==> src/rtl/gray_word_packer.sv <==
// gray_word_packer
//   Packs the grayscaler's 8-bit gray bytes into 16-bit words.
//   Words are buffered in a small word FIFO.
//   Each word is issued as an addressed write to the frame store over a
//   valid/ready handshake.
//   The grayscaler is throttled with pause while the FIFO nears full.
//   Frame completion is reported with a one-cycle PK_done pulse.
//
// Parameters
//   ADDR_W        width of wr_addr (word address)
//   BASE_ADDR     first word address of the frame
//   FRAME_PIXELS  gray bytes per frame (>= 1)
//   FIFO_DEPTH    word FIFO depth (power of 2, >= 4)
//
// Ports
//   clk        in   clock, all logic on rising edge
//   rst_n      in   asynchronous active-low reset
//   PK_enable  in   run enable; low aborts the frame and returns to IDLE
//   GS_valid   in   gray byte present on Din
//   Din        in   gray byte
//   wr_ready   in   frame store accepts the word this cycle
//   Dout       out  packed word (FIFO head, 0 when empty)
//   wr_addr    out  word address of Dout
//   PK_valid   out  Dout/wr_addr valid (FIFO not empty)
//   pause      out  ask the grayscaler to stop producing bytes
//   PK_done    out  one-cycle pulse once the whole frame has been written
//
// Build option
//   PK_MSB_FIRST_EN  defined: the 1st byte of a pair goes to Dout[15:8].
//                    An odd last byte is packed as {byte,8'h00}.
//                    undefined (default): LSB-first packing, i.e. {byte2,byte1}
//                    and {8'h00,byte}.
module gray_word_packer #(
  parameter int ADDR_W       = 18,
  parameter int BASE_ADDR    = 0,
  parameter int FRAME_PIXELS = 76800,
  parameter int FIFO_DEPTH   = 4
) (
  input  logic              clk,
  input  logic              rst_n,
  input  logic              PK_enable,
  input  logic              GS_valid,
  input  logic [7:0]        Din,
  input  logic              wr_ready,
  output logic [15:0]       Dout,
  output logic [ADDR_W-1:0] wr_addr,
  output logic              PK_valid,
  output logic              pause,
  output logic              PK_done
);

  localparam int PTR_W  = $clog2(FIFO_DEPTH);
  localparam int CNT_W  = PTR_W + 1;
  localparam int BCNT_W = $clog2(FRAME_PIXELS + 1);

  localparam logic [CNT_W-1:0]  PAUSE_LVL = CNT_W'(FIFO_DEPTH - 2);
  localparam logic [BCNT_W-1:0] LAST_IDX  = BCNT_W'(FRAME_PIXELS - 1);
  localparam logic [ADDR_W-1:0] BASE      = ADDR_W'(BASE_ADDR);

  localparam logic [1:0] IDLE  = 2'd0;
  localparam logic [1:0] PACK  = 2'd1;
  localparam logic [1:0] DRAIN = 2'd2;
  localparam logic [1:0] DONE  = 2'd3;

  logic [1:0]        state_q, state_d;
  logic [15:0]       fifo_mem [FIFO_DEPTH];
  logic [PTR_W-1:0]  wr_ptr_q, rd_ptr_q;
  logic [CNT_W-1:0]  count_q, count_d;
  logic [BCNT_W-1:0] byte_cnt_q;
  logic [7:0]        half_q;
  logic              half_valid_q;
  logic [ADDR_W-1:0] addr_q;
  logic              pause_q, pause_d;

  logic              accept;
  logic              last_byte;
  logic              push;
  logic              pop;
  logic [15:0]       push_word;

  always_comb begin
    accept    = (state_q == PACK) && GS_valid;
    last_byte = (byte_cnt_q == LAST_IDX);
    // A word is formed on the 2nd byte of a pair, or on an unpaired final byte.
    push      = accept && (half_valid_q || last_byte);
    pop       = (count_q != '0) && wr_ready;
`ifdef PK_MSB_FIRST_EN
    push_word = half_valid_q ? {half_q, Din} : {Din, 8'h00};
`else
    push_word = half_valid_q ? {Din, half_q} : {8'h00, Din};
`endif
    count_d   = count_q + CNT_W'(push) - CNT_W'(pop);

    state_d = state_q;
    case (state_q)
      IDLE:    state_d = PACK;
      PACK:    if (accept && last_byte) state_d = DRAIN;
      // Leave DRAIN on the edge that pops the last word, so PK_done shows
      // in the cycle right after the final transfer.
      DRAIN:   if (count_d == '0) state_d = DONE;
      DONE:    state_d = IDLE;
      default: state_d = IDLE;
    endcase
    if (!PK_enable) state_d = IDLE;

    // Pause is computed from post-edge occupancy.
    // The two-word headroom absorbs bytes already in flight.
    pause_d = (state_d != PACK) || (count_d >= PAUSE_LVL);
  end

  always_ff @(posedge clk or negedge rst_n) begin
    if (!rst_n) begin
      state_q      <= IDLE;
      wr_ptr_q     <= '0;
      rd_ptr_q     <= '0;
      count_q      <= '0;
      byte_cnt_q   <= '0;
      half_q       <= 8'h00;
      half_valid_q <= 1'b0;
      addr_q       <= BASE;
      pause_q      <= 1'b0;
    end else begin
      state_q <= state_d;
      pause_q <= pause_d;
      if (state_d == IDLE) begin
        // Entering or staying in IDLE covers abort and normal completion.
        // Either way the next frame starts clean at BASE.
        wr_ptr_q     <= '0;
        rd_ptr_q     <= '0;
        count_q      <= '0;
        byte_cnt_q   <= '0;
        half_valid_q <= 1'b0;
        addr_q       <= BASE;
      end else begin
        count_q <= count_d;
        if (push) wr_ptr_q <= wr_ptr_q + PTR_W'(1);
        if (pop) begin
          rd_ptr_q <= rd_ptr_q + PTR_W'(1);
          addr_q   <= addr_q + ADDR_W'(1);
        end
        if (accept) begin
          byte_cnt_q <= byte_cnt_q + BCNT_W'(1);
          if (!half_valid_q && !last_byte) begin
            half_q       <= Din;
            half_valid_q <= 1'b1;
          end else begin
            half_valid_q <= 1'b0;
          end
        end
      end
    end
  end

  // Storage carries no reset; stale entries are never visible.
  // Dout is forced to zero while the FIFO is empty.
  always_ff @(posedge clk) begin
    if (push) fifo_mem[wr_ptr_q] <= push_word;
  end

  assign PK_valid = (count_q != '0);
  assign Dout     = PK_valid ? fifo_mem[rd_ptr_q] : 16'h0000;
  assign wr_addr  = addr_q;
  assign pause    = pause_q;
  assign PK_done  = (state_q == DONE);

endmodule

==> config.mk <==
export PLATFORM = ihp-sg13g2
export DESIGN_NAME = gray_word_packer
export DESIGN_NICKNAME = d
export VERILOG_FILES = /design/src/rtl/gray_word_packer.sv
export SDC_FILE = /design/constraint.sdc
export NUM_CORES = 1
export LEC_CHECK = 0
export BUFFER_PORTS_ARGS = -buffer_cell sg13g2_buf_4
export CAP_MARGIN = 20
export CORE_MARGIN = 22
export CORE_UTILIZATION = 30
export DETAILED_ROUTE_END_ITERATION = 10
export PLACE_DENSITY = 0.49
export SYNTH_ARGS = -nofsm -noshare
export SYNTH_HDL_FRONTEND = slang
export SYNTH_SLANG_ARGS = --single-unit
==> constraint.sdc <==
create_clock -name clk -period 2.55 [get_ports clk]
set_input_delay 0.255 -clock clk [delete_from_list [all_inputs] [get_ports clk]]
set_output_delay 0.255 -clock clk [all_outputs]
set_load 0.02 [all_outputs]
==> run_results.csv, run 1 <==
group,metric,value,unit
run,drv_cap,0,
grt,grt_pass1_vias,4197,
clocking,cts_resized,0,
clocking,path_clk_slew,20,ps
setup_path,critPathArrivalTime,2270,ps
power,power_density,424,nW/um2
clocking,htree_levels,5,
synth,synth_area,10400,um2
sta,relSlewSlack,66.3,%
placement,dp_hpwl,13.4,mm
power,p_sw,862,uW
clocking,cts_made_buffers,49,
die,die_area,53100,um2
setup_path,r2r-start,"byte_cnt_q[2]",
grt,grtUsageTotal,4.79,%
clocking,cts_max_path_buffers,3,
sta,fin_crit,2020,ps
grt,grt_overflow,0,
die,tap-cell-count,0,
routing,ant_nets,0,
clocking,cts-root-buf,"buf_8",
sta,fin_crit_sh,79.4,%
setup_path,critPathKind,"flip-flop to flip-flop",
sta,rsz0062_at_grt,"no",
clocking,cts_hold_buf,0,
synth,synth_cells,460,
routing,routed_wl,18.2,mm
final_layout,drive_gt1_share,18.2,%
die,dieHeight,231,um
grt,grt_pass1_wl,29.2,mm
die,die_w,231,um
die,ios,50,
power,clockPowerShare,47.4,%
sta,whs,52.9,ps
synth,ys_seq_area_share,55.4,%
min_path,min_path_type,"input pin to flip-flop",
sta,worstMarginPinSlew,845,ps
final_layout,nets,637,
routing,first_iter_violations,134,
synth,synth_warnings,1,
power,pwr-share-comb,4.0,%
setup_path,startpoint_type,"flip-flop",
power,max-vdd-ir-drop,6210,uV
final_layout,antenna_cells,0,
setup_path,critPathLaunch,"byte_cnt_q[2]",
die,rows,49,
setup_path,endpoint_kind,"flip-flop",
status,failed_checks,"fanout limit",
placement,port_buffers,49,
power,swShare,15.7,%
final_layout,syn_to_final_growth,24.0,%
die,core_area,34500,um2
synth,ys_types,37,
clocking,clkLatencyLatePin,370,ps
power,p_leak,1.44,uW
grt,antenna_found_initial,0,
sta,maxSlewViolCount,0,
die,start_util,30.3,%
routing,drtPass1Iterations,4,
power,p_int,4630,uW
placement,placed_area,11400,um2
status,status,"finished, violations left",
routing,drc_errors,0,
final_layout,stdcell_area,12900,um2
clocking,post-cts-setup-buffer-count,0,
placement,gp_congestion,0.495,
synth,ys.flop_type,"dfrbpq_1",
synth,syn_area_per_cell,22.7,um2
min_path,min_from,"PK_enable",
sta,hold_violations,0,
grt,grt_start_max_net_pins,17,
sta,setup_violations,0,
power,seq_power_share,48.6,%
sta,fin_skew,7.42,ps
setup_path,required,2800,ps
clocking,cts_num_sinks,118,
sta,tns,0,ps
clocking,tritoncts,"done",
synth,synth_seq_cells,118,
sta,fmax,494,MHz
routing,routedWlPerCell,28.8,um
sta,drv_fanout,1,
routing,vias,3666,
setup_path,cp_max_fo,7,
routing,via_per_inst,5.80,
critical path, stage by stage, from the launching register on:
cell      delay [ps]
dfrbpq_1         200
nand4_1          200
nor2_2           170
nand4_1          340
and2_2           240
nor3_2           310
buf_1            250
mux2_1           200
cell usage in the layout, fill, tap and decap left out, types with 2 or more instances in the layout:
| cell type | instances |
|---|---|
| dfrbpq_1 | 118 |
| mux2_1 | 75 |
| tiehi | 64 |
| buf_4 | 49 |
| nor2_1 | 46 |
| and2_1 | 33 |
| buf_8 | 33 |
| buf_1 | 30 |
| xor2_1 | 22 |
| inv_1 | 20 |
| nand2_1 | 17 |
| xnor2_1 | 17 |
| mux4_1 | 16 |
| buf_16 | 16 |
| nand3_1 | 11 |
| nand4_1 | 10 |
| a21oi_1 | 7 |
| nor3_1 | 6 |
| mux2_2 | 6 |
| nor4_1 | 5 |
| o21ai_1 | 4 |
| and3_1 | 4 |
| nand3b_1 | 3 |
| nand2b_1 | 3 |
| or3_1 | 2 |
| nor2_2 | 2 |
| nor3_2 | 2 |
| buf_2 | 2 |
cells by family after synthesis:
logic type	Yosys count	share of synthesized area, %
mux	97	20.0
compound gates	13	1.22
other cells	1	0.0695
flops	118	55.4
xor+xnor	39	5.42
buf+inv	41	4.87
simple gates	151	13.0
registers in the layout, summed over array words and instances (netlist names):
register / flops
fifo_mem: 64
wr_addr: 18
byte_cnt_q: 17
half_q: 8
count_q: 3
rd_ptr_q: 2
state_q: 2
wr_ptr_q: 2
half_valid_q: 1
pause: 1
final timing paths:
check / cells after the start / to / slack, ps
setup / recovery: 7 / fifo_mem[0][0] / 530
hold / removal: 3 / state_q[1] / 50
setup reg to reg: 7 / fifo_mem[0][0] / 530
hold reg to reg: 1 / fifo_mem[2][3] / 310
max in group asynchronous: 4 / wr_addr[5] / 1760
min in group asynchronous: 1 / count_q[1] / 80
cell usage after synthesis, types with 10 or more instances:
cell type    n  share of area [%]
dfrbpq_1   118                 55
mux2_1      75                 13
nor2_1      46                3.2
and2_1      33                2.9
xor2_1      22                3.1
nand2_1     17                1.2
xnor2_1     17                2.4
mux4_1      16                5.8
buf_1       14               0.97
nand3_1     11               0.96
inv_1       10               0.52
nand4_1     10                1.0
layer usage:
layer	global-route usage (%)	wire, um	vias to the layer above
Metal5	0	0	-
Metal4	0.0490	122	0
Metal3	8.22	8560	22
Metal2	11.2	9540	1675
Metal1	-	-	1969
power by group through the flow:
stage	clock (uW)	combinational (uW)	sequential [uW]
after floorplan	0	164	2670
after global placement	0	222	2690
after detailed placement	0	222	2690
after CTS	2640	224	2670
after global routing	2740	244	2670
final	2600	221	2670
through the flow:
step | std cells | util, % | setup slack, ps | power [uW]
6_report | 632 | 37.5 | 526 | 5490
2_1_floorplan | 523 | - | 1100 | 2840
5_1_grt | 632 | 37.5 | 329 | 5660
3_3_place_gp | 573 | 33.0 | 508 | 2910
3_5_place_dp | 573 | 33.0 | 443 | 2910
4_1_cts | 632 | 37.5 | 495 | 5530
area by class of cell:
type                       instances  area, um2
fill                            2102      21500
sequential                       118       5780
multi-input combinational        300       4140
clock buffer                      49       1500
timing repair buffer              81        947
tie                               64        464
clock inverter                    10       54.4
inverter                          10       54.4
Power figures use the tool's default switching activity.
==> run 2: changes to the inputs <==
--- a/config.mk
+++ b/config.mk
@@ -10,7 +10,7 @@
 export CORE_MARGIN = 22
 export CORE_UTILIZATION = 30
 export DETAILED_ROUTE_END_ITERATION = 10
-export PLACE_DENSITY = 0.49
+export PLACE_DENSITY = 0.51
 export SYNTH_ARGS = -nofsm -noshare
 export SYNTH_HDL_FRONTEND = slang
 export SYNTH_SLANG_ARGS = --single-unit
==> constraint.sdc (replaced) <==
create_clock -name clk -period 1.84 [get_ports clk]
set_input_delay 0.184 -clock clk [delete_from_list [all_inputs] [get_ports clk]]
set_output_delay 0.184 -clock clk [all_outputs]
set_load 0.02 [all_outputs]
==> run 2 against run 1 <==
Against the previous run: the flow still finishes with violations (fanout limit); largest power group unchanged; non-clock buffer count is 12 higher; utilization up 0.53 points; sequential share of layout area fell by 0.62 points; critical endpoint is now fifo_mem[0][11]; critical path depth increased by 1; combinational power up 41%.
==> run_results.csv, run 2 (same netlist as run 1, synthesis figures left out) <==
group,metric,value,unit
power,power_density,581,nW/um2
run,drv_cap,0,
final_layout,largest_reg_flops,64,
final_layout,regMostFlops,"fifo_mem",
sta,maxSlewViolCount,0,
die,die_w,231,um
clocking,cts_num_sinks,118,
sta,worstMarginPinSlew,798,ps
final_layout,nets,649,
sta,fin_crit,1690,ps
power,clockPowerShare,47.4,%
grt,grt_start_max_net_pins,17,
routing,via_per_inst,5.80,
final_layout,final_common_cell,"dfrbpq_1",
final_layout,final_cell_mix,"118 x dfrbpq_1, 75 x mux2_1, 64 x tiehi, 50 x buf_4, 46 x nor2_1",
placement,port_buffers,49,
final_layout,antenna_cells,0,
routing,first_iter_violations,95,
sta,fin_skew,14.8,ps
clocking,clkLatencyLatePin,370,ps
grt,grt_pass1_vias,4106,
placement,dp_hpwl,13.4,mm
status,failed_checks,"fanout limit",
clocking,cts_max_path_buffers,3,
clocking,cts-root-buf,"buf_8",
final_layout,fillers,2108,
routing,ant_nets,0,
setup_path,critPathArrivalTime,1940,ps
sta,drv_fanout,1,
final_layout,stdcell_area,13100,um2
clocking,path_clk_slew,20,ps
grt,grtUsageTotal,4.75,%
setup_path,required,2090,ps
die,tap-cell-count,0,
die,dieHeight,231,um
die,rows,49,
routing,vias,3735,
placement,gp_congestion,0.486,
setup_path,cp_max_fo,8,
sta,fin_crit_sh,91.9,%
power,fin_total_pwr,7630,uW
final_layout,drive_gt1_share,18.8,%
routing,routedWlPerCell,28.6,um
final_layout,syn_to_final_growth,25.8,%
clocking,tritoncts,"done",
placement,placed_area,11400,um2
routing,routed_wl,18.5,mm
sta,hold_violations,0,
power,max-vdd-ir-drop,7450,uV
power,p_leak,1.43,uW
power,pwr-share-comb,4.1,%
power,p_int,6420,uW
die,ios,50,
setup_path,endpoint_kind,"flip-flop",
die,core_area,34500,um2
clocking,cts_made_buffers,49,
routing,drc_errors,0,
routing,drtPass1Iterations,4,
die,start_util,30.3,%
die,die_area,53100,um2
sta,fmax,592,MHz
status,status,"finished, violations left",
power,swShare,15.8,%
power,p_sw,1210,uW
grt,grt_pass1_wl,28.8,mm
sta,relSlewSlack,68.2,%
grt,antenna_found_initial,0,
clocking,htree_levels,5,
setup_path,startpoint_type,"flip-flop",
min_path,min_path_type,"input pin to asynchronous set/reset pin",
setup_path,critPathKind,"flip-flop to flip-flop",
sta,setup_violations,0,
power,seq_power_share,48.5,%
grt,grt_overflow,0,
-- run 2: what timing repair did --
action / in CTS / in global routing
setup buffers: 0 / 1
hold buffers: 3 / 4
endpoints found under the setup margin: 0 / 40
hold endpoints to repair: 4 / 4
resized for setup: 0 / 3
-- run 2: final timing paths --
check | from | endpoint | slack (ps) | cells past startpoint
max reg2reg | byte_cnt_q[0] | fifo_mem[0][11] | 150 | 8
min | rst_n | byte_cnt_q[9] | 20 | 1
max | byte_cnt_q[0] | fifo_mem[0][11] | 150 | 8
min reg2reg | fifo_mem[2][3] | fifo_mem[2][3] | 310 | 1
max in group asynchronous | rst_n | state_q[1] | 1280 | 3
min in group clk | Din[4] | half_q[4] | 30 | 2
-- run 2: layout make-up --
cell class                 instances  area (um2)  area share (%)
sequential                       118        5780            44.0
multi-input combinational        300        4140            31.6
clock buffer                      49        1500            11.5
timing repair buffer              93        1130            8.60
tie                               64         464            3.54
clock inverter                    10        54.4           0.415
inverter                          10        54.4           0.415
-- run 2: worst max-delay path, cell delays in order (launching register included) --
cell      delay, ps
dfrbpq_1        220
nand4_1         210
nor2_2          180
nand4_1         130
buf_2           110
and2_2          130
nor3_2          120
buf_1           250
mux2_1          220
-- run 2: power groups by stage --
stage                     Sequential, uW  Clock, uW  Combinational (uW)
final                               3700       3620                 312
after global routing                3710       3810                 343
after CTS                           3700       3670                 309
after detailed placement            3730          0                 303
after global placement              3730          0                 300
after floorplan                     3700          0                 228
-- run 2: metal layers --
layer	GRT usage [%]	up-vias	wire, um
Metal1	-	2005	-
Metal2	11.8	1700	10100
Metal3	7.66	30	8140
Metal4	0	0	196
Metal5	0	-	0
-- run 2: through the flow --
| stage | utilization, % | cells | TNS [ps] | hold WS [ps] | worst slack (ps) |
|---|---|---|---|---|---|
| 2_1_floorplan | - | 523 | 0 | 263 | 385 |
| 3_5_place_dp | 33.2 | 577 | 0 | 310 | 94.9 |
| 5_1_grt | 38.1 | 644 | -3.17 | 5.96 | -3.17 |
| 3_3_place_gp | 33.2 | 577 | 0 | 308 | 157 |
| 6_report | 38.1 | 644 | 0 | 21.5 | 150 |
| 4_1_cts | 37.8 | 639 | 0 | 1.35 | 64.9 |
==> run 3: changes to the inputs <==
--- a/config.mk
+++ b/config.mk
@@ -5,12 +5,13 @@
 export SDC_FILE = /design/constraint.sdc
 export NUM_CORES = 1
 export LEC_CHECK = 0
-export BUFFER_PORTS_ARGS = -buffer_cell sg13g2_buf_4
 export CAP_MARGIN = 20
 export CORE_MARGIN = 22
 export CORE_UTILIZATION = 30
 export DETAILED_ROUTE_END_ITERATION = 10
-export PLACE_DENSITY = 0.51
+export DONT_BUFFER_PORTS = 1
+export PLACE_DENSITY = 0.49
+export RECOVER_POWER = 25
 export SYNTH_ARGS = -nofsm -noshare
 export SYNTH_HDL_FRONTEND = slang
 export SYNTH_SLANG_ARGS = --single-unit
==> run 3 against run 2 <==
Against the previous run: the run still ends with fanout limit unresolved; hold slack worse by 1.5 ps; global-route usage stayed put; critical path type unchanged; non-clock buffer count is 45 lower; sequential share of layout area is 2.3 points higher; cell area is 5.0% lower; clock skew is 5.5 ps lower; combinational power is 6% lower; fmax is 3.1% higher; critical path depth is 1 lower.
==> run_results.csv, run 3 (same netlist as run 1, synthesis figures left out) <==
group,metric,value,unit
sta,drv_fanout,1,
setup_path,slowest_delay,270,ps
sta,hold_violations,0,
final_layout,instances_no_fill,599,
routing,drc_errors,0,
sta,tns,0,ps
power,power_density,609,nW/um2
sta,fmax,610,MHz
routing,routedWlPerCell,31.3,um
final_layout,regMostFlops,"fifo_mem",
grt,grt_pass1_vias,3927,
setup_path,required,2090,ps
setup_path,cp_slowest_cell,"and3_1",
setup_path,r2r-start,"byte_cnt_q[4]",
grt,grtUsageTotal,4.75,%
final_layout,syn_to_final_growth,19.5,%
die,die_area,53100,um2
final_layout,nets,604,
die,start_util,30.3,%
clocking,path_clk_slew,20,ps
setup_path,rr_worst_depth,7,
sta,maxSlewViolCount,0,
routing,ant_nets,0,
sta,fin_crit,1640,ps
sta,fin_crit_sh,89.1,%
min_path,min_path_type,"input pin to flip-flop",
power,p_leak,1.45,uW
setup_path,timing.rr.end,"fifo_mem[2][11]",
sta,rsz0062_at_grt,"no",
grt,grt_pass1_wl,28.5,mm
setup_path,r2r_slack,200,ps
sta,setup_violations,0,
grt,grt_start_max_net_pins,55,
die,core_area,34500,um2
run,drv_cap,0,
power,max-vdd-ir-drop,8220,uV
final_layout,final_cell_mix,"118 x dfrbpq_1, 75 x mux2_1, 64 x tiehi, 46 x nor2_1, 34 x buf_8",
placement,placed_area,10700,um2
final_layout,largest_reg_flops,64,
final_layout,postLayoutCoreUtil,36.2,%
final_layout,drive_gt1_share,12.2,%
routing,via_per_inst,6.01,
clocking,clkLatencyLatePin,370,ps
clocking,cts-root-buf,"buf_8",
placement,gp_congestion,0.487,
grt,grt_overflow,0,
setup_path,path_cells,"and2_1, and4_2, nand4_1, nand2_2, and3_1, buf_2, mux2_1",
sta,worstMarginPinSlew,819,ps
die,tap-cell-count,0,
final_layout,antenna_cells,0,
setup_path,endpoint_kind,"flip-flop",
die,ios,50,
setup_path,critPathArrivalTime,1890,ps
clocking,tritoncts,"done",
die,rows,49,
final_layout,final_common_cell,"dfrbpq_1",
setup_path,critPathKind,"flip-flop to flip-flop",
setup_path,cp_num_buf_inv,1,
min_path,hold_end,"count_q[2]",
final_layout,stdcell_area,12500,um2
clocking,cts_made_buffers,49,
routing,routed_wl,18.7,mm
placement,dp_cells,521,
setup_path,crit_family,"simple AND/OR/NAND/NOR gates",
clocking,htree_levels,5,
min_path,min_from,"wr_ready",
status,failed_checks,"fanout limit",
setup_path,cp_max_fo,6,
routing,drtPass1Iterations,4,
status,status,"finished, violations left",
placement,dp_hpwl,13.0,mm
routing,first_iter_violations,86,
clocking,cts_num_sinks,118,
clocking,cts_max_path_buffers,3,
grt,antenna_found_initial,0,
sta,fin_skew,9.32,ps
routing,vias,3598,
die,die_w,231,um
die,dieHeight,231,um
placement,port_buffers,0,
sta,relSlewSlack,67.3,%
setup_path,startpoint_type,"flip-flop",
min_path,min_path_cells,3,
run 3: cell types whose count changed in the layout (fill, tap and decap cells not counted):
| cell | delta |
|---|---|
| buf_2 | +1 |
| dlygate4sd3_1 | +3 |
| buf_4 | -49 |
run 3: cell type report:
class / instances / area (um2)
Sequential cell: 118 / 5780
Fill cell: 2152 / 22000
Clock inverter: 10 / 54.4
Multi-Input combinational cell: 300 / 4140
Inverter: 10 / 54.4
Timing Repair Buffer: 48 / 475
Tie cell: 64 / 464
Clock buffer: 49 / 1500
run 3: worst min-delay path: cells and delay by family:
family	cells	cell delay, ps
AND/OR/NAND/NOR	1	40
AO/OA/AOI/OAI	2	120
run 3: power breakdown:
part           total [uW]  switching, uW  internal (uW)
registers            3700           49.9           3650
clock network        3600           1010           2590
logic                 294            123            171
total                7590           1190           6410
run 3: repair_timing:
item,in CTS,in global routing
resized for setup,0,1
hold buffers,10,0
setup endpoints to repair,0,7
setup buffers,0,0
endpoints found under the hold margin,65,0
run 3: how the worst max path moves through the flow:
stage	start	end	slack [ps]	depth (start not counted)
floorplan	byte_cnt_q[4]	fifo_mem[0][0]	390	11
global placement	byte_cnt_q[4]	fifo_mem[3][14]	170	7
detailed placement	byte_cnt_q[4]	fifo_mem[3][12]	140	7
CTS	byte_cnt_q[4]	fifo_mem[3][12]	90	7
global route	byte_cnt_q[0]	fifo_mem[3][13]	40	7
finish	byte_cnt_q[4]	fifo_mem[2][11]	200	7
run 3: stage by stage:
stage               setup slack, ps  power [uW]  hold slack (ps)
floorplan                       385        3930              263
global placement                172        3980              275
detailed placement              141        3980              277
CTS                            87.9        7630             6.39
global route                   35.8        7810             36.1
finish                          200        7590             20.0
run 3: metal layers:
layer | GRT usage (%) | vias to the layer above | wire length [um]
Metal1 | - | 1912 | -
Metal2 | 11.6 | 1662 | 10200
Metal3 | 7.84 | 24 | 8450
Metal4 | 0 | 0 | 102
Metal5 | 0 | - | 0
